===== config.mk =====
export PLATFORM = ihp-sg13g2
export DESIGN_NAME = rr_mux_arb
export DESIGN_NICKNAME = d
export VERILOG_FILES = /design/src/rtl/rr_mux_arb.sv
export SDC_FILE = /design/constraint.sdc
export NUM_CORES = 1
export LEC_CHECK = 0
export BUFFER_PORTS_ARGS = -buffer_cell sg13g2_buf_2
export CAP_MARGIN = 15
export CORE_MARGIN = 20
export CORE_UTILIZATION = 35
export CTS_CLUSTER_SIZE = 8
export DETAILED_ROUTE_END_ITERATION = 10
export MAX_ROUTING_LAYER = Metal4
export PLACE_DENSITY_LB_ADDON = 0.05
export SLEW_MARGIN = 0
export SYNTH_ARGS = -nofsm -noshare
export SYNTH_HDL_FRONTEND = slang
export SYNTH_SLANG_ARGS = --single-unit

===== constraint.sdc =====
create_clock -name clk -period 1.68 [get_ports clk]
set_input_delay 0.168 -clock clk [delete_from_list [all_inputs] [get_ports clk]]
set_output_delay 0.168 -clock clk [all_outputs]
set_load 0.1 [all_outputs]

===== src/rtl/rr_mux_arb.sv =====
// N-channel registered multiplexer whose select comes from an internal
// round-robin / fixed-priority arbiter, with a single backpressured output stage.
module rr_mux_arb #(
    parameter int unsigned  N_CH   = 4,
    parameter int unsigned  DATA_W = 8,
    localparam int unsigned CH_W   = $clog2(N_CH)
) (
    input  logic                     clk,
    input  logic                     rst_n,
    input  logic                     mode,
    input  logic [N_CH*DATA_W-1:0]   in_data,
    input  logic [N_CH-1:0]          in_valid,
    output logic [N_CH-1:0]          in_ready,
    output logic [DATA_W-1:0]        out_data,
    output logic                     out_valid,
    input  logic                     out_ready,
    output logic [CH_W-1:0]          out_ch,
    output logic [15:0]              busy_cnt
);

    logic [CH_W-1:0]   ptr;
    logic [CH_W-1:0]   grant_idx;
    logic              grant_any;
    logic              load_en;
    logic [DATA_W-1:0] sel_data;
    int unsigned       idx;

    assign load_en = !out_valid || out_ready;

    // Search order starts at ptr in round-robin mode, at 0 in fixed mode;
    // the wrap is a compare-and-subtract so non power-of-2 N_CH never aliases.
    always_comb begin
        grant_any = 1'b0;
        grant_idx = '0;
        idx       = 0;
        for (int unsigned i = 0; i < N_CH; i++) begin
            if (mode) begin
                idx = i;
            end else begin
                idx = i + 32'(ptr);
                if (idx >= N_CH) idx = idx - N_CH;
            end
            if (!grant_any && in_valid[idx[CH_W-1:0]]) begin
                grant_any = 1'b1;
                grant_idx = idx[CH_W-1:0];
            end
        end
    end

    always_comb begin
        sel_data = '0;
        for (int unsigned i = 0; i < N_CH; i++) begin
            if (grant_idx == CH_W'(i)) sel_data = in_data[i*DATA_W +: DATA_W];
        end
    end

    always_comb begin
        in_ready = '0;
        if (rst_n && load_en && grant_any) begin
            for (int unsigned i = 0; i < N_CH; i++) begin
                in_ready[i] = (grant_idx == CH_W'(i));
            end
        end
    end

    always_ff @(posedge clk or negedge rst_n) begin
        if (!rst_n) begin
            out_valid <= 1'b0;
            out_data  <= '0;
            out_ch    <= '0;
            busy_cnt  <= '0;
            ptr       <= '0;
        end else begin
            if (load_en) begin
                if (grant_any) begin
                    out_data  <= sel_data;
                    out_ch    <= grant_idx;
                    out_valid <= 1'b1;
                    ptr       <= (grant_idx == CH_W'(N_CH - 1)) ? '0 : grant_idx + 1'b1;
                end else begin
                    out_valid <= 1'b0;
                end
            end
            if (out_valid && !out_ready && busy_cnt != '1) begin
                busy_cnt <= busy_cnt + 16'd1;
            end
        end
    end

endmodule


==> results.py, run 1 <==
metrics = {
    "run_status": {
        "outcome": "finished clean",
    },
    "drt": {
        "firstDrtPassIters": 4,
        "metal3_length_mm": 3.68,
        "vias": 1822,
        "wl_metal2_mm": 4.49,
        "via_per_inst": 5.54,
        "wirelength_mm": 8.23,
        "metal4_length_um": 54,
        "ant_nets": 0,
        "drtIter0Drc": 94,
        "drc_errors": 0,
        "wl_per_cell_um": 25.0,
    },
    "sta": {
        "hold_ws_ns": 0.176,
        "hold_viol": 0,
        "tightest_slew_ns": 0.358,
        "slew_headroom_pct": 85.7,
        "drv_fanout": 0,
        "fmax_mhz": 605,
        "finalCriticalPeriod_ns": 1.65,
        "rsz0062_at_grt": "true",
        "fin_skew_ns": 0.00931,
        "final-setup-viol-count": 0,
        "min_period_over_period_pct": 98.3,
        "slew_violations": 0,
    },
    "global_route": {
        "grt_pass1_vias": 1940,
        "grt_pass1_wl_mm": 12.6,
        "grt_overflow_total": 0,
        "grt_max_degree": 9,
        "grt_usage_pct": 8.31,
        "antenna_found_initial": 0,
    },
    "synth": {
        "synth_warnings": 1,
        "ys.flop_type": "dfrbpq_1",
        "synth.distinct_cells": 28,
        "synth_top_area_share_pct": 42.9,
        "seq_area_frac_synth_pct": 42.9,
        "netlist_area_um2": 3310,
        "synth_seq_cells": 29,
        "synth_most_common_cell": "dfrbpq_1",
        "syn_inst": 221,
        "syn_nets": 261,
        "synth_area_leader_cell": "dfrbpq_1",
        "synth_common_cells": "29 x dfrbpq_1, 28 x o21ai_1, 16 x inv_1, 15 x nand3_1",
        "syn_avg_cell_area_um2": 15.0,
        "synthTopCellsByArea": "dfrbpq_1 43%, o21ai_1 7.7%, xnor2_1 4.8%, nand3b_1 4.2%, nand3_1 4.1%",
    },
    "floorplan": {
        "start_util_pct": 36.2,
        "coreArea_um2": 9160,
        "die-area_um2": 18800,
        "nWellTaps": 0,
        "ios": 71,
        "rows": 25,
        "die_y_um": 137,
        "die_w_um": 137,
    },
    "clock_network": {
        "clk_pin_slew_ns": 0.04,
        "clkLatencyLatePin_ns": 0.22,
        "htree_levels": 3,
        "tritoncts": "done",
        "clk_path_buf_depth": 2,
        "cts_made_buffers": 9,
        "cts-root-buf": "buf_4",
        "holdBufCountCts": 0,
        "clock-sinks": 29,
    },
    "critical_path": {
        "crit_path_end_kind": "output pin",
        "crit_fanout": 8,
        "crit_type": "register to output pin",
        "worstPathRequired_ns": 1.51,
        "cp-start-kind": "register",
        "cp.arrival_ns": 1.48,
    },
    "power": {
        "total_power_uw": 3340,
        "ir_drop_uv": 7150,
        "leakage_uw": 0.320,
        "p_per_area_nw_per_um2": 746,
    },
    "final_layout": {
        "drive_gt1_share_pct": 29.8,
        "fin_util_pct": 48.9,
        "fill_cells": 560,
        "nets": 368,
        "finalNonFillerCells": 329,
        "diodes": 0,
        "area_delta_synth_final_pct": 35.3,
    },
    "placement": {
        "gp_congestion": 0.674,
        "portBuffers": 70,
        "hpwl_mm": 6.45,
        "placed_cells": 305,
    },
    "job": {
        "maxCapViolations": 0,
    },
    "min_path": {
        "hold_class": "primary input to async pin",
    },
}
[per-layer routing]
metal	share of wire (%)	GRT usage, %
Metal5	0	-
Metal4	0.66	0
Metal3	45	9.77
Metal2	55	14.7
[flip-flops by register name, summed over array words and instances (netlist names)]
signal / flops
out_ch: 2
busy_cnt: 16
out_data: 8
out_valid: 1
ptr: 2
[cell families (layout without fill, tap and decap cells)]
logic type / count (synthesis) / in the layout / share of synthesized area (%)
XOR/XNOR: 14 / 14 / 6.13
AND/OR/NAND/NOR: 89 / 89 / 24.8
buffers and inverters: 25 / 133 / 5.91
flip-flops: 29 / 29 / 42.9
AO/OA/AOI/OAI: 61 / 61 / 18.6
multiplexers: 3 / 3 / 1.64
[report_power, final]
group / internal, uW / switching (uW) / total, uW
sequential: 1220 / 114 / 1330
combinational: 548 / 1080 / 1630
clock: 201 / 181 / 382
total: 1970 / 1380 / 3340
[through the flow]
step / area [um^2] / setup TNS [ns] / worst slack (ns)
floorplan: 3320 / -0.322 / -0.161
global placement: 4130 / 0 / 0.0993
detailed placement: 4130 / 0 / 0.0974
CTS: 4310 / 0 / 0.00348
global route: 4480 / -0.210 / -0.0891
finish: 4480 / 0 / 0.0284
[timing repair]
item	CTS	global route
setup endpoints to repair	4	8
pin swaps	3	6
setup buffers	2	10
resized for setup	5	11
[final timing paths]
| check | from | cells after the start | endpoint | slack (ns) |
|---|---|---|---|---|
| min reg2reg | out_ch[1] | 2 | out_ch[1] | 0.29 |
| max in group asynchronous | rst_n | 3 | ptr[0] | 1.00 |
| max reg2reg | ptr[1] | 11 | out_data[1] | 0.13 |
| max | ptr[1] | 9 | in_ready[2] | 0.03 |
| min in group clk | in_data[21] | 3 | out_data[5] | 0.18 |
| min | rst_n | 1 | out_data[1] | 0.18 |
[layout by cell type, fill, tap and decap left out, drive strengths merged, types with 6 or more instances in the layout]
| cell type | netlist | final |
|---|---|---|
| buf | 9 | 114 |
| dfrbpq | 29 | 29 |
| o21ai | 28 | 28 |
| inv | 16 | 19 |
| nand3 | 15 | 15 |
| nand2b | 15 | 15 |
| a21oi | 14 | 14 |
| nor2 | 14 | 14 |
| nand2 | 13 | 13 |
| nand3b | 11 | 11 |
| xnor2 | 11 | 11 |
| a21o | 10 | 10 |
| nor2b | 9 | 9 |
| a22oi | 6 | 6 |
[critical path, stage by stage (launching register included)]
cell and delay, ns:
dfrbpq_2 0.23, buf_1 0.09, a21o_1 0.11, a221oi_1 0.17
a21oi_1 0.07, o21ai_1 0.15, buf_8 0.12, buf_16 0.07
nor2b_2 0.13, buf_16 0.11
[area by class of cell]
type                    instances  area, um^2  share of cell area (%)
flip-flops and latches         29        1420                    31.8
inverters                      16        87.1                    1.94
clock buffers                   9         131                    2.91
repair buffers                105        1110                    24.8
clock inverters                 3        16.3                   0.364
multi-input cells             167        1710                    38.2
Note: power is estimated with default switching activity, not from simulation.
==> inputs of run 2 (changes only) <==
--- a/config.mk
+++ b/config.mk
@@ -7,10 +7,12 @@
 export LEC_CHECK = 0
 export BUFFER_PORTS_ARGS = -buffer_cell sg13g2_buf_2
 export CAP_MARGIN = 15
+export CORE_ASPECT_RATIO = 0.9
 export CORE_MARGIN = 20
-export CORE_UTILIZATION = 35
+export CORE_UTILIZATION = 40
 export CTS_CLUSTER_SIZE = 8
 export DETAILED_ROUTE_END_ITERATION = 10
+export HOLD_SLACK_MARGIN = 0.03
 export MAX_ROUTING_LAYER = Metal4
 export PLACE_DENSITY_LB_ADDON = 0.05
 export SLEW_MARGIN = 0
==> results.py, run 2 (synthesis results as in run 1) <==
metrics = {
    "floorplan": {
        "die_w_um": 136,
        "coreArea_um2": 7940,
        "die_y_um": 126,
        "rows": 22,
        "start_util_pct": 41.7,
        "die-area_um2": 17200,
        "ios": 71,
        "nWellTaps": 0,
    },
    "final_layout": {
        "largestRegisters": "busy_cnt (16), out_data (8)",
        "fin_util_pct": 55.5,
        "final_area_um2": 4410,
        "area_delta_synth_final_pct": 33.1,
        "regMostFlops": "busy_cnt",
        "multi_input_area_um2": 1710,
        "final_cell_mix": "71 x buf_2, 28 x o21ai_1, 27 x dfrbpq_1",
        "largest_reg_flops": 16,
        "drive_gt1_share_pct": 29.7,
        "fill_cells": 473,
        "seq_area_um2": 1420,
        "diodes": 0,
        "final_common_cell": "buf_2",
        "nets": 366,
    },
    "sta": {
        "drv_fanout": 0,
        "rsz0062_at_grt": "true",
        "hold_viol": 0,
        "finalCriticalPeriod_ns": 1.63,
        "slew_violations": 0,
        "min_period_over_period_pct": 97.1,
        "fin_skew_ns": 0.00577,
        "final-setup-viol-count": 0,
        "slew_headroom_pct": 90.2,
        "tns_ns": 0,
        "fmax_mhz": 613,
        "tightest_slew_ns": 0.247,
    },
    "drt": {
        "firstDrtPassIters": 4,
        "wirelength_mm": 8.00,
        "vias": 1820,
        "drtIter0Drc": 75,
        "metal4_length_um": 42,
        "via_per_inst": 5.57,
        "metal3_length_mm": 3.81,
        "wl_per_cell_um": 24.5,
        "drc_errors": 0,
        "ant_nets": 0,
        "wl_metal2_mm": 4.15,
    },
    "global_route": {
        "grt_pass1_vias": 1931,
        "grt_overflow_total": 0,
        "grt_max_degree": 9,
        "grt_pass1_wl_mm": 12.0,
        "grt_usage_pct": 8.86,
        "antenna_found_initial": 0,
    },
    "power": {
        "leakage_uw": 0.245,
        "ir_drop_uv": 4930,
        "p_per_area_nw_per_um2": 745,
    },
    "run_status": {
        "outcome": "finished clean",
    },
    "clock_network": {
        "cts_made_buffers": 9,
        "holdBufCountCts": 0,
        "cts-root-buf": "buf_4",
        "clkLatencyLatePin_ns": 0.22,
        "tritoncts": "done",
        "clk_path_buf_depth": 2,
        "htree_levels": 3,
        "clk_pin_slew_ns": 0.04,
        "clock-sinks": 29,
    },
    "placement": {
        "gp_congestion": 0.728,
        "place_area_um2": 4110,
        "hpwl_mm": 6.32,
        "portBuffers": 70,
    },
    "min_path": {
        "hold_class": "primary input to async pin",
    },
    "critical_path": {
        "cp.arrival_ns": 1.46,
        "cp-start-kind": "register",
        "worstPathRequired_ns": 1.51,
        "crit_fanout": 5,
        "crit_path_end_kind": "output pin",
        "crit_type": "register to output pin",
    },
    "job": {
        "maxCapViolations": 0,
    },
}
run 2: cell count changes in the layout (fill, tap and decap cells not counted), sizes merged:
cell,before,now
buf,114,112
run 2: worst max-delay path: stages, from the launching register on:
cell and delay [ns]:
dfrbpq_2 0.21, mux2_1 0.18, a22oi_1 0.10, a221oi_1 0.09, o21ai_1 0.24, nand2b_1 0.17
nor2_2 0.13, buf_16 0.12
run 2: per-stage QoR:
stage | worst slack, ns | cells | hold WS, ns | total power, uW
floorplan | -0.161 | 221 | 0.265 | 2480
global placement | 0.0654 | 303 | 0.283 | 2830
detailed placement | 0.0467 | 303 | 0.287 | 2830
CTS | -0.000795 | 319 | 0.144 | 3220
global route | -0.0821 | 327 | 0.131 | 3440
finish | 0.0495 | 327 | 0.149 | 3280
run 2: worst paths after layout:
kind | from | end | slack (ns) | cells past startpoint
setup / recovery | ptr[1] | in_ready[0] | 0.05 | 7
hold / removal | rst_n | busy_cnt[6] | 0.15 | 1
setup reg to reg | ptr[1] | ptr[1] | 0.19 | 9
hold reg to reg | busy_cnt[2] | busy_cnt[2] | 0.29 | 1
max in group asynchronous | rst_n | out_data[3] | 1.07 | 3
min in group clk | in_data[31] | out_data[7] | 0.17 | 3
run 2: timing repair:
action,CTS,global route
gates resized for setup,2,12
pin swaps,2,6
endpoints found under the hold margin,0,0
setup endpoints to repair,4,11
setup buffers,4,8
run 2: cell type report:
| cell class | count | share of cell area, % |
|---|---|---|
| Multi-Input combinational cell | 167 | 38.8 |
| Timing Repair Buffer | 103 | 23.6 |
| Inverter | 16 | 1.98 |
| Clock inverter | 3 | 0.370 |
| Sequential cell | 29 | 32.3 |
| Clock buffer | 9 | 2.96 |
run 2: per-layer routing:
layer	global-route usage [%]	part of all wire [%]
Metal2	15.1	52
Metal3	10.9	48
Metal4	0	0.52
Metal5	-	0
run 2: report_power, final:
group	switching (uW)	total (uW)	internal, uW
clock	170	370	201
sequential	102	1320	1220
combinational	1080	1590	509
